**src/rtl/mips_cpu_bus_core.sv**
```systemverilog
// Multicycle MIPS-I subset CPU on a single Avalon-style bus: FETCH -> EXEC -> (MEM) -> FETCH.
// One delay slot is modelled by carrying the next fetch address (npc) alongside the PC.
module mips_cpu_bus_core (
  input  logic        clk,
  input  logic        reset,
  output logic        active,
  output logic [31:0] register_v0,
  output logic [31:0] address,
  output logic        write,
  output logic        read,
  input  logic        waitrequest,
  output logic [31:0] writedata,
  output logic [3:0]  byteenable,
  input  logic [31:0] readdata
);

  typedef enum logic [2:0] {S_RESET, S_FETCH, S_EXEC, S_MEM, S_HALT} state_t;

  localparam logic [31:0] RESET_VEC = 32'hBFC0_0000;

  state_t      state_q, state_d;
  logic [31:0] pc_q, pc_d, npc_q, npc_d, ir_q, ir_d;
  logic [31:0] maddr_q, maddr_d, wdata_q, wdata_d;
  logic [3:0]  be_q, be_d;
  logic [31:0] gpr_q [32];

  logic        wr_en;
  logic [4:0]  wr_idx;
  logic [31:0] wr_val;

  logic [5:0]  op, funct;
  logic [4:0]  rs, rt, rd, sh;
  logic [31:0] rs_v, rt_v, simm, zimm, ea, pc4, brt, jt;
  logic        is_load, is_store;
  logic [7:0]  ld_byte;

  assign op    = ir_q[31:26];
  assign rs    = ir_q[25:21];
  assign rt    = ir_q[20:16];
  assign rd    = ir_q[15:11];
  assign sh    = ir_q[10:6];
  assign funct = ir_q[5:0];
  assign rs_v  = gpr_q[rs];
  assign rt_v  = gpr_q[rt];
  assign simm  = {{16{ir_q[15]}}, ir_q[15:0]};
  assign zimm  = {16'd0, ir_q[15:0]};
  assign ea    = rs_v + simm;
  assign pc4   = pc_q + 32'd4;
  assign brt   = pc4 + {simm[29:0], 2'b00};
  assign jt    = {pc4[31:28], ir_q[25:0], 2'b00};

  assign is_load  = (op == 6'h23) || (op == 6'h20) || (op == 6'h24);
  assign is_store = (op == 6'h2B) || (op == 6'h28);

  assign register_v0 = gpr_q[2];

  always_comb begin
    ld_byte = readdata[7:0];
    case (maddr_q[1:0])
      2'd1:    ld_byte = readdata[15:8];
      2'd2:    ld_byte = readdata[23:16];
      2'd3:    ld_byte = readdata[31:24];
      default: ld_byte = readdata[7:0];
    endcase
  end

  always_comb begin
    state_d    = state_q;
    pc_d       = pc_q;
    npc_d      = npc_q;
    ir_d       = ir_q;
    maddr_d    = maddr_q;
    wdata_d    = wdata_q;
    be_d       = be_q;
    wr_en      = 1'b0;
    wr_idx     = 5'd0;
    wr_val     = 32'd0;
    read       = 1'b0;
    write      = 1'b0;
    address    = pc_q;
    byteenable = 4'h0;
    writedata  = 32'd0;
    active     = (state_q == S_FETCH) || (state_q == S_EXEC) || (state_q == S_MEM);

    case (state_q)
      S_RESET: state_d = S_FETCH;

      S_FETCH: begin
        read       = 1'b1;
        byteenable = 4'hF;
        if (!waitrequest) begin
          ir_d    = readdata;
          state_d = S_EXEC;
        end
      end

      S_EXEC: begin
        pc_d  = npc_q;
        npc_d = npc_q + 32'd4;
        case (op)
          6'h00: begin
            wr_idx = rd;
            wr_en  = 1'b1;
            case (funct)
              6'h00:   wr_val = rt_v << sh;
              6'h02:   wr_val = rt_v >> sh;
              6'h03:   wr_val = $signed(rt_v) >>> sh;
              6'h08:   begin wr_en = 1'b0; npc_d = rs_v; end
              6'h09:   begin wr_val = pc_q + 32'd8; npc_d = rs_v; end
              6'h21:   wr_val = rs_v + rt_v;
              6'h23:   wr_val = rs_v - rt_v;
              6'h24:   wr_val = rs_v & rt_v;
              6'h25:   wr_val = rs_v | rt_v;
              6'h26:   wr_val = rs_v ^ rt_v;
              6'h2A:   wr_val = {31'd0, $signed(rs_v) < $signed(rt_v)};
              6'h2B:   wr_val = {31'd0, rs_v < rt_v};
              default: wr_en = 1'b0;
            endcase
          end
          6'h09: begin wr_en = 1'b1; wr_idx = rt; wr_val = rs_v + simm; end
          6'h0A: begin wr_en = 1'b1; wr_idx = rt; wr_val = {31'd0, $signed(rs_v) < $signed(simm)}; end
          6'h0B: begin wr_en = 1'b1; wr_idx = rt; wr_val = {31'd0, rs_v < simm}; end
          6'h0C: begin wr_en = 1'b1; wr_idx = rt; wr_val = rs_v & zimm; end
          6'h0D: begin wr_en = 1'b1; wr_idx = rt; wr_val = rs_v | zimm; end
          6'h0E: begin wr_en = 1'b1; wr_idx = rt; wr_val = rs_v ^ zimm; end
          6'h0F: begin wr_en = 1'b1; wr_idx = rt; wr_val = {ir_q[15:0], 16'd0}; end
          6'h04: if (rs_v == rt_v) npc_d = brt;
          6'h05: if (rs_v != rt_v) npc_d = brt;
          6'h02: npc_d = jt;
          6'h03: begin npc_d = jt; wr_en = 1'b1; wr_idx = 5'd31; wr_val = pc_q + 32'd8; end
          default: ;
        endcase
        // Byte accesses select one lane; word accesses just drop the low address bits.
        maddr_d = ea;
        if (op == 6'h20 || op == 6'h24 || op == 6'h28) be_d = 4'b0001 << ea[1:0];
        else                                         be_d = 4'hF;
        wdata_d = (op == 6'h28) ? {4{rt_v[7:0]}} : rt_v;
        if (is_load || is_store)   state_d = S_MEM;
        else if (npc_q == 32'd0)   state_d = S_HALT;
        else                       state_d = S_FETCH;
      end

      S_MEM: begin
        address    = {maddr_q[31:2], 2'b00};
        byteenable = be_q;
        if (is_store) begin
          write     = 1'b1;
          writedata = wdata_q;
        end else begin
          read = 1'b1;
        end
        if (!waitrequest) begin
          if (is_load) begin
            wr_en  = 1'b1;
            wr_idx = rt;
            case (op)
              6'h20:   wr_val = {{24{ld_byte[7]}}, ld_byte};
              6'h24:   wr_val = {24'd0, ld_byte};
              default: wr_val = readdata;
            endcase
          end
          state_d = (pc_q == 32'd0) ? S_HALT : S_FETCH;
        end
      end

      default: ;
    endcase
  end

  always_ff @(posedge clk) begin
    if (reset) begin
      state_q <= S_RESET;
      pc_q    <= RESET_VEC;
      npc_q   <= RESET_VEC + 32'd4;
      ir_q    <= '0;
      maddr_q <= '0;
      wdata_q <= '0;
      be_q    <= '0;
      for (int i = 0; i < 32; i++) gpr_q[i] <= '0;
    end else begin
      state_q <= state_d;
      pc_q    <= pc_d;
      npc_q   <= npc_d;
      ir_q    <= ir_d;
      maddr_q <= maddr_d;
      wdata_q <= wdata_d;
      be_q    <= be_d;
      if (wr_en && wr_idx != 5'd0) gpr_q[wr_idx] <= wr_val;
    end
  end

endmodule

```
**config.mk**
```make
export PLATFORM = ihp-sg13g2
export DESIGN_NAME = mips_cpu_bus_core
export DESIGN_NICKNAME = d
export VERILOG_FILES = /design/src/rtl/mips_cpu_bus_core.sv
export SDC_FILE = /design/constraint.sdc
export NUM_CORES = 2
export LEC_CHECK = 0
export CAP_MARGIN = 10
export CORE_UTILIZATION = 40
export DETAILED_ROUTE_END_ITERATION = 7
export DONT_BUFFER_PORTS = 1
export GPL_ROUTABILITY_DRIVEN = 0
export HOLD_SLACK_MARGIN = 0.1
export SETUP_SLACK_MARGIN = 0.4
export SLEW_MARGIN = 20
export SYNTH_ARGS = -nofsm -noshare
export SYNTH_HDL_FRONTEND = slang
export SYNTH_SLANG_ARGS = --single-unit
```
**constraint.sdc**
```tcl
create_clock -name clk -period 3.5 [get_ports clk]
set_input_delay 0.7 -clock clk [delete_from_list [all_inputs] [get_ports clk]]
set_output_delay 0.7 -clock clk [all_outputs]
set_load 0.005 [all_outputs]
```
**ihp-sg13g2_excerpts/config.mk**
```make
# Some lines of ihp-sg13g2/config.mk
# A value set with ?= is a default, which the design's own settings replace.
export DONT_USE_CELLS += \
sg13g2_lgcp_1 \
sg13g2_sighold \
sg13g2_slgcp_1 \
sg13g2_dfrbp_2
export IO_PLACER_V ?= Metal2
export IO_PLACER_H ?= Metal3
export MIN_ROUTING_LAYER    ?= Metal2
export MAX_ROUTING_LAYER    ?= Metal5
```
**ihp-sg13g2_excerpts/tech.lef**
```lef
# Some lines of ihp-sg13g2/lef/sg13g2_tech.lef
LAYER Metal2
  TYPE ROUTING ;
  DIRECTION VERTICAL ;
  PITCH 0.48 ;
  WIDTH 0.20 ;
END Metal2
LAYER Metal3
  TYPE ROUTING ;
  DIRECTION HORIZONTAL ;
  PITCH 0.42 ;
  WIDTH 0.20 ;
END Metal3
LAYER Metal4
  TYPE ROUTING ;
  DIRECTION VERTICAL ;
  PITCH 0.48 ;
  WIDTH 0.20 ;
END Metal4
LAYER Metal5
  TYPE ROUTING ;
  DIRECTION HORIZONTAL ;
  PITCH 0.42 ;
  WIDTH 0.20 ;
END Metal5
# Some lines of ihp-sg13g2/lef/sg13g2_stdcell.lef
SITE CoreSite
  CLASS CORE ;
  SIZE 0.48 BY 3.78 ;
END CoreSite
```
**ihp-sg13g2_excerpts/setRC.tcl**
```tcl
# Some lines of ihp-sg13g2/setRC.tcl
# Resistance in kohm and capacitance in pF, per um of wire. Final timing uses extracted values instead.
set_layer_rc -layer Metal2 -resistance 2.53519E-03 -capacitance 1.69121E-04
set_layer_rc -layer Metal3 -resistance 1.54329E-03 -capacitance 1.82832E-04
set_layer_rc -layer Metal4 -resistance 6.31424E-04 -capacitance 1.66454E-04
set_layer_rc -layer Metal5 -resistance 6.84051E-04 -capacitance 8.57431E-05
set_wire_rc -signal -resistance 2.07259E-03 -capacitance 1.73072E-04
set_wire_rc -clock -resistance 2.48603E-03 -capacitance 1.44812E-04
```
**ihp-sg13g2_excerpts/cells.lib**
```liberty
/* Parts of the Liberty data used for synthesis and timing (excerpt, values as in the source).
   Cells: for some kinds of gate, the type with the most total area after synthesis. It also covers
   part of the worst setup path after layout. Some of that path's arcs have their delay table, with
   only the index points near the path's slews and loads. Where several tables fit an arc's edges,
   the slowest sets its delay; tables that set no delay on this path are left out. The other tables
   are samples, cut to their first index points. Other cells, attributes and tables are omitted. */
/* ihp-sg13g2/lib/sg13g2_stdcell_typ_1p20V_25C.lib */
library (sg13g2_stdcell_typ_1p20V_25C) {
  delay_model : table_lookup;
  capacitive_load_unit (1,pf);
  leakage_power_unit : "1pW";
  time_unit : "1ns";
  voltage_unit : "1V";
  nom_temperature : 25;
  nom_voltage : 1.2;
  operating_conditions (sg13g2_stdcell_typ_1p20V_25C) {
    process : 1;
    temperature : 25;
    voltage : 1.2;
  }
  power_lut_template (POWER_7x7ds1) {
    variable_1 : input_transition_time;
    variable_2 : total_output_net_capacitance;
  }
  lu_table_template (TIMING_DELAY_7x7ds1) {
    variable_1 : input_net_transition;
    variable_2 : total_output_net_capacitance;
  }
  power_lut_template (passive_POWER_7x1ds1) {
    variable_1 : input_transition_time;
  }
  cell (sg13g2_a22oi_1) {
    area : 10.8486;
    pin (Y) {
      direction : "output";
      function : "!((A1*A2)+(B1*B2))";
      timing () {
        related_pin : "B2";
        timing_sense : negative_unate;
        timing_type : combinational;
        when : "(A1 * !A2)";
        cell_rise (TIMING_DELAY_7x7ds1) {
          index_1 ("0.0186, 0.0966, 0.174");
          index_2 ("0.001, 0.0234");
          values ( \
            "0.0488768, 0.181292", \
            "0.0767183, 0.216653", \
            "0.0944001, 0.250369" \
          );
        }
      }
    }
    pin (A1) {
      direction : "input";
      capacitance : 0.00310361;
    }
    pin (A2) {
      direction : "input";
      capacitance : 0.00309569;
    }
    pin (B1) {
      direction : "input";
      capacitance : 0.00303787;
    }
    pin (B2) {
      direction : "input";
      capacitance : 0.00301539;
    }
  }
  cell (sg13g2_buf_16) {
    area : 45.36;
    pin (X) {
      direction : "output";
      function : "A";
      timing () {
        related_pin : "A";
        timing_sense : positive_unate;
        timing_type : combinational;
        cell_rise (TIMING_DELAY_7x7ds1) {
          index_1 ("0.0186, 0.0966");
          index_2 ("0.001, 0.3744, 0.624");
          values ( \
            "0.0559696, 0.129942, 0.174003", \
            "0.09361, 0.168776, 0.212744" \
          );
        }
      }
    }
    pin (A) {
      direction : "input";
      capacitance : 0.0170499;
    }
  }
  cell (sg13g2_dfrbpq_1) {
    area : 48.9888;
    cell_leakage_power : 510.516;
    pin (Q) {
      direction : "output";
      function : "IQ";
    }
    pin (CLK) {
      direction : "input";
      capacitance : 0.00276968;
      internal_power () {
        rise_power (passive_POWER_7x1ds1) {
          index_1 ("0.0186, 0.0966");
          values ( \
            "0.0110468, 0.0106605" \
          );
        }
      }
    }
    pin (D) {
      direction : "input";
      capacitance : 0.00141962;
    }
    pin (RESET_B) {
      direction : "input";
      capacitance : 0.00508666;
    }
    ff (IQ,IQN) {
      clear : "RESET_B'";
      clocked_on : "CLK";
      next_state : "D";
    }
  }
  cell (sg13g2_mux4_1) {
    area : 38.1024;
    cell_leakage_power : 464.975;
    pin (X) {
      direction : "output";
      function : "(A0*(!S0*!S1))+(A1*(S0*!S1))+(A2*(!S0*S1))+(A3*(S0*S1))";
      internal_power () {
        related_pin : "S1";
        rise_power (POWER_7x7ds1) {
          index_1 ("0.0186, 0.0966");
          index_2 ("0.001, 0.0234, 0.039");
          values ( \
            "0.00743647, 0.00773567, 0.00778137", \
            "0.00772987, 0.00809227, 0.00811607" \
          );
        }
      }
    }
    pin (A0) {
      direction : "input";
      capacitance : 0.0027824;
    }
    pin (A1) {
      direction : "input";
      capacitance : 0.00275974;
    }
    pin (A2) {
      direction : "input";
      capacitance : 0.00278105;
    }
    pin (A3) {
      direction : "input";
      capacitance : 0.00284281;
    }
    pin (S0) {
      direction : "input";
      capacitance : 0.00824878;
    }
    pin (S1) {
      direction : "input";
      capacitance : 0.00501805;
    }
  }
  cell (sg13g2_nand2_1) {
    area : 7.2576;
    cell_leakage_power : 81.2456;
    pin (Y) {
      direction : "output";
      function : "!(A*B)";
    }
    pin (A) {
      direction : "input";
      capacitance : 0.00288593;
    }
    pin (B) {
      direction : "input";
      capacitance : 0.00297812;
    }
  }
  cell (sg13g2_nand4_1) {
    area : 10.8864;
    pin (Y) {
      direction : "output";
      function : "!(A*B*C*D)";
      timing () {
        related_pin : "A";
        timing_sense : negative_unate;
        timing_type : combinational;
        cell_fall (TIMING_DELAY_7x7ds1) {
          index_1 ("0.0186, 0.0966");
          index_2 ("0.001, 0.0234");
          values ( \
            "0.0571422, 0.23621", \
            "0.0832838, 0.269501" \
          );
        }
      }
    }
    pin (A) {
      direction : "input";
      capacitance : 0.00287103;
    }
    pin (B) {
      direction : "input";
      capacitance : 0.00301034;
    }
    pin (C) {
      direction : "input";
      capacitance : 0.00302907;
    }
    pin (D) {
      direction : "input";
      capacitance : 0.00299934;
    }
  }
  cell (sg13g2_o21ai_1) {
    area : 9.072;
    cell_leakage_power : 126.64;
    pin (Y) {
      direction : "output";
      function : "!((A1+A2)*B1)";
      timing () {
        related_pin : "A2";
        timing_sense : negative_unate;
        timing_type : combinational;
        cell_fall (TIMING_DELAY_7x7ds1) {
          index_1 ("0.0966, 0.174");
          index_2 ("0.001, 0.0234");
          values ( \
            "0.0625656, 0.168741", \
            "0.0752713, 0.197652" \
          );
        }
      }
    }
    pin (A1) {
      direction : "input";
      capacitance : 0.00337155;
    }
    pin (A2) {
      direction : "input";
      capacitance : 0.0033406;
    }
    pin (B1) {
      direction : "input";
      capacitance : 0.00320963;
    }
  }
}
```
**Use of the excerpt's cells after synthesis**

Cells by type:

| cell type | number | area of all instances (um2) |
|---|---|---|
| dfrbpq_1 | 1169 | 57267.9 |
| mux4_1 | 444 | 16917.5 |
| o21ai_1 | 1092 | 9906.6 |
| nand2_1 | 926 | 6720.5 |
| buf_16 | 61 | 2767.0 |
| a22oi_1 | 149 | 1616.4 |
| nand4_1 | 141 | 1535.0 |
| other types (38) | 5999 | 65677.7 |
| total | 9981 | 162408.6 |

**Worst setup path after layout, arc by arc**

Extracted parasitics: loads include the wires, and delays are computed at the effective capacitance, not at the whole load.

- Path type: reg-to-reg
- Launch clock arrival: 0.4547 ns

Arc by arc:

| cell type | arc | transitions | wire delay to the input (ns) | input slew (ns) | output load (pF) | arc delay (ns) | output arrival (ns) |
|---|---|---|---|---|---|---|---|
| dfrbpq_1 | CLK to Q | rise to rise | 0.0000 | 0.0258 | 0.0091 | 0.1833 | 0.6380 |
| buf_8 | A to X | rise to rise | 0.0000 | 0.0465 | 0.1100 | 0.1104 | 0.7484 |
| buf_16 | A to X | rise to rise | 0.0002 | 0.0670 | 0.0282 | 0.0846 | 0.8333 |
| buf_16 | A to X | rise to rise | 0.0011 | 0.0231 | 0.0434 | 0.0663 | 0.9007 |
| mux4_1 | S0 to X | rise to fall | 0.0008 | 0.0244 | 0.0079 | 0.2226 | 1.1242 |
| mux2_1 | A0 to X | fall to fall | 0.0001 | 0.0516 | 0.0066 | 0.1291 | 1.2533 |
| a221oi_1 | B2 to Y | fall to rise | 0.0001 | 0.0441 | 0.0205 | 0.2904 | 1.5438 |
| buf_8 | A to X | rise to rise | 0.0008 | 0.3104 | 0.0505 | 0.1698 | 1.7143 |
| buf_8 | A to X | rise to rise | 0.0035 | 0.0490 | 0.0103 | 0.0743 | 1.7920 |
| nand3_1 | C to Y | rise to fall | 0.0002 | 0.0202 | 0.0097 | 0.1103 | 1.9025 |
| a22oi_1 | B2 to Y | fall to rise | 0.0001 | 0.1053 | 0.0052 | 0.1054 | 2.0080 |
| nand4_1 | A to Y | rise to fall | 0.0000 | 0.0926 | 0.0126 | 0.1782 | 2.1862 |
| (+5 left out) | -- | -- | -- | -- | -- | -- | -- |
| buf_2 | A to X | rise to rise | 0.0001 | 0.1352 | 0.0168 | 0.1303 | 3.2069 |
| buf_8 | A to X | rise to rise | 0.0002 | 0.0480 | 0.0255 | 0.0797 | 3.2868 |
| a21o_1 | A1 to X | rise to rise | 0.0004 | 0.0269 | 0.0102 | 0.1136 | 3.4008 |
| a22oi_1 | B1 to Y | rise to fall | 0.0002 | 0.0563 | 0.0062 | 0.0748 | 3.4757 |
| xnor2_1 | B to Y | fall to rise | 0.0001 | 0.0676 | 0.0171 | 0.1640 | 3.6398 |
| o21ai_1 | A2 to Y | rise to fall | 0.0003 | 0.1697 | 0.0166 | 0.1587 | 3.7988 |
| buf_2 | A to X | fall to fall | 0.0004 | 0.1212 | 0.0073 | 0.1136 | 3.9128 |
| o21ai_1 | A2 to Y | fall to rise | 0.0001 | 0.0279 | 0.0751 | 0.5723 | 4.4852 |
| buf_8 | A to X | rise to rise | 0.0066 | 0.7491 | 0.1102 | 0.2659 | 4.7577 |
| buf_8 | A to X | rise to rise | 0.0027 | 0.0883 | 0.0108 | 0.0935 | 4.8539 |
| buf_8 | A to X | rise to rise | 0.0002 | 0.0223 | 0.0200 | 0.0651 | 4.9191 |
| o21ai_1 | A1 to Y | rise to fall | 0.0002 | 0.0233 | 0.0034 | 0.0580 | 4.9772 |

- Arrival time: 4.9773 ns
- Data required time: 3.8217 ns
- Slack: -1.1556 ns

==> results.ini <==
[synthesis]
yosysSeqAreaShare=0.353
synthCells=9981
ys_ff_latch=1169
yosys_warnings=1
syn-cell-area_um2=162000
syn_area_per_cell_um2=16.3
ys.flop_type=dfrbpq_1
yosysTopAreaCellShare=0.353
synth_top_cell_by_area=dfrbpq_1
synth_area_leaders=dfrbpq_1 35%, mux4_1 10%, mux2_1 7.1%, o21ai_1 6.1%, nand2_1 4.1%
ys_types=45

[critical_path]
cp_max_fo=6
r2r_setup_slack_ps=-1160
critPathKind=reg -> reg
end_kind=register
slowest_stage=o21ai_1
crit_required_ps=3820
cp_top_family=compound AO/OA/AOI/OAI gates
arrival_ps=4980
rr_endpoint=gpr_q[1][23]
start_kind=register
cpPeakStageDelay_ps=570
path_common_cell=buf_8
crit_buf_inv=12
ff2ff_path_depth=28

[global_route]
grt_max_degree=17
grt_pass1_vias=85000
grt_pass1_wl_um=763000
grt-ovfl-total=0
grt_antenna_before_repair=1
grt_use_total=0.152

[sta]
worstMarginPinSlew_ps=804
final_max_slew_viol_count=0
skew_ps=70.7
slew-limit-headroom=0.679
setup_viol=1047
setup_tns_ps=-612300
whs_ps=294
fmax_mhz=215
final.setup.worst_slack_ps=-1160
rsz0062_at_grt=true
finalCritPeriodShare=1.33
finalHoldViolCount=0
fin_crit_ps=4660
drv_fanout=2

[run_status]
status=finished with violations
violations=fanout limit, setup timing

[route]
detail_route.wl_per_cell_um=43.5
drtIter0Drc=10500
drc=0
firstDrtPassIters=5
ant_nets=0
via_count=92100
viasPerCell=7.20
routed_wl_um=556000

[clock_tree]
cts.sinks=1169
cts_buffers=196
clk_latency_ps=490
path_clk_slew_ps=30
cts_max_path_buffers=4
cts_tree=built
root_buffer=buf_16
htree_levels=5

[floorplanning]
ioPinCount=138
die_h_um=672
initial_core_util=0.402
coreArea_um2=404000
dieArea_um2=452000
n_tap_cell=0
core.rowCount=168
die_width_um=672

[power]
power_density_nw_per_um2=182
ir_drop_uv=5630
p_leak_nw=14300

[hold_path]
min-delay-start=maddr_q[10]
min_to=maddr_q[10]
hp-class=reg -> reg
min_path_cells=2

[place]
numPortBuffers=0
dp_hpwl_um=451000

[cells_and_area]
final_cell_mix=1,812 x buf_1, 1,169 x tiehi, 1,164 x dfrbpq_1
final_common_cell=buf_1
area_growth_pct=20.7
drive_above_1_share=0.108
nNetsFinal=12800

[run]
maxCapViolCount=0

Yosys cell counts, types with 149 or more instances:
library cell,count
a22oi_1,149
mux4_1,444
nand2b_1,275
nor2_1,596
o21ai_1,1092
a21oi_1,544
and2_1,181
nand2_1,926
xnor2_1,176
buf_2,214
nor2b_1,266
dfrbpq_1,1169
buf_8,159
nand3_1,225
mux2_1,640
inv_1,220
a221oi_1,184
nand3b_1,520
nor3_1,262
buf_1,846
stage by stage:
| step | setup WS, ps | cell area, µm² | instances | util | total power, W |
|---|---|---|---|---|---|
| global route | -1230 | 196000 | 12800 | 0.485 | 0.0363 |
| finish | -1160 | 196000 | 12800 | 0.485 | 0.0357 |
| detailed placement | -1220 | 182000 | 12300 | 0.450 | 0.0222 |
| floorplan | 403 | 171000 | 11100 | - | 0.0209 |
| global placement | -1080 | 182000 | 12300 | 0.450 | 0.0221 |
| CTS | -803 | 194000 | 12700 | 0.479 | 0.0353 |
per-layer routing:
metal | GRT usage | vias to the layer above | wire (µm)
Metal1 | - | 41100 | -
Metal2 | 0.343 | 43500 | 235000
Metal3 | 0.242 | 7095 | 243000
Metal4 | 0.0302 | 479 | 72800
Metal5 | 0.00144 | - | 5050
where the power goes:
group | total [W] | switching, W | internal, W
registers | 0.0182 | 0.0000567 | 0.0181
clock network | 0.0133 | 0.00456 | 0.00870
logic | 0.00421 | 0.00228 | 0.00192
total | 0.0357 | 0.00690 | 0.0288
flip-flops by register name (all words and copies together), names as in the netlist, named ones only:
signal   flops
gpr_q      992
ir_q        32
maddr_q     32
npc_q       32
pc_q        32
wdata_q     32
be_q         4
state_q      3
cell families (layout without fill, tap and decap cells):
| family | Yosys count | in the layout | share of synthesized area |
|---|---|---|---|
| muxes | 1093 | 1093 | 0.177 |
| AOI/OAI and AO/OA | 2082 | 2082 | 0.127 |
| other | 1 | 1180 | 0.0000447 |
| and+or+nand+nor | 3761 | 3761 | 0.213 |
| buffers and inverters | 1656 | 3298 | 0.111 |
| xor gates and xnor gates | 219 | 219 | 0.0196 |
| DFF | 1169 | 1169 | 0.353 |
worst max-delay path by stage:
stage	startpoint	to	cells past startpoint
floorplan	register	npc_q[30]	27
global placement	register	gpr_q[24][23]	24
detailed placement	register	gpr_q[30][23]	27
CTS	register	gpr_q[30][23]	25
global route	register	maddr_q[23]	38
finish	register	gpr_q[1][23]	28
area by class of cell:
type,count,area (µm²)
tie,1169,8480
fill,23100,208000
clock inverter,3,23.6
timing repair buffer,2858,32000
sequential,1169,57300
inverter,228,1300
antenna,11,59.9
clock buffer,209,9480
multi-input combinational,7155,87400
worst register-to-register path: cells and delay by family (launching register included):
family                    cells  stage delay [ps]
AOI/OAI and AO/OA            10             1960
buffers and inverters        12             1450
and+or+nand+nor               3              410
muxes                         2              350
DFF                           1              180
xor gates and xnor gates      1              160
what timing repair did:
item,4_1_cts,5_1_grt
setup endpoints to repair,1048,1089
resized for setup,137,196
endpoints found under the hold margin,0,25
hold buffers,0,22
pin swaps,80,79
setup buffers,134,75
Note: power is estimated with default switching activity, not from simulation.
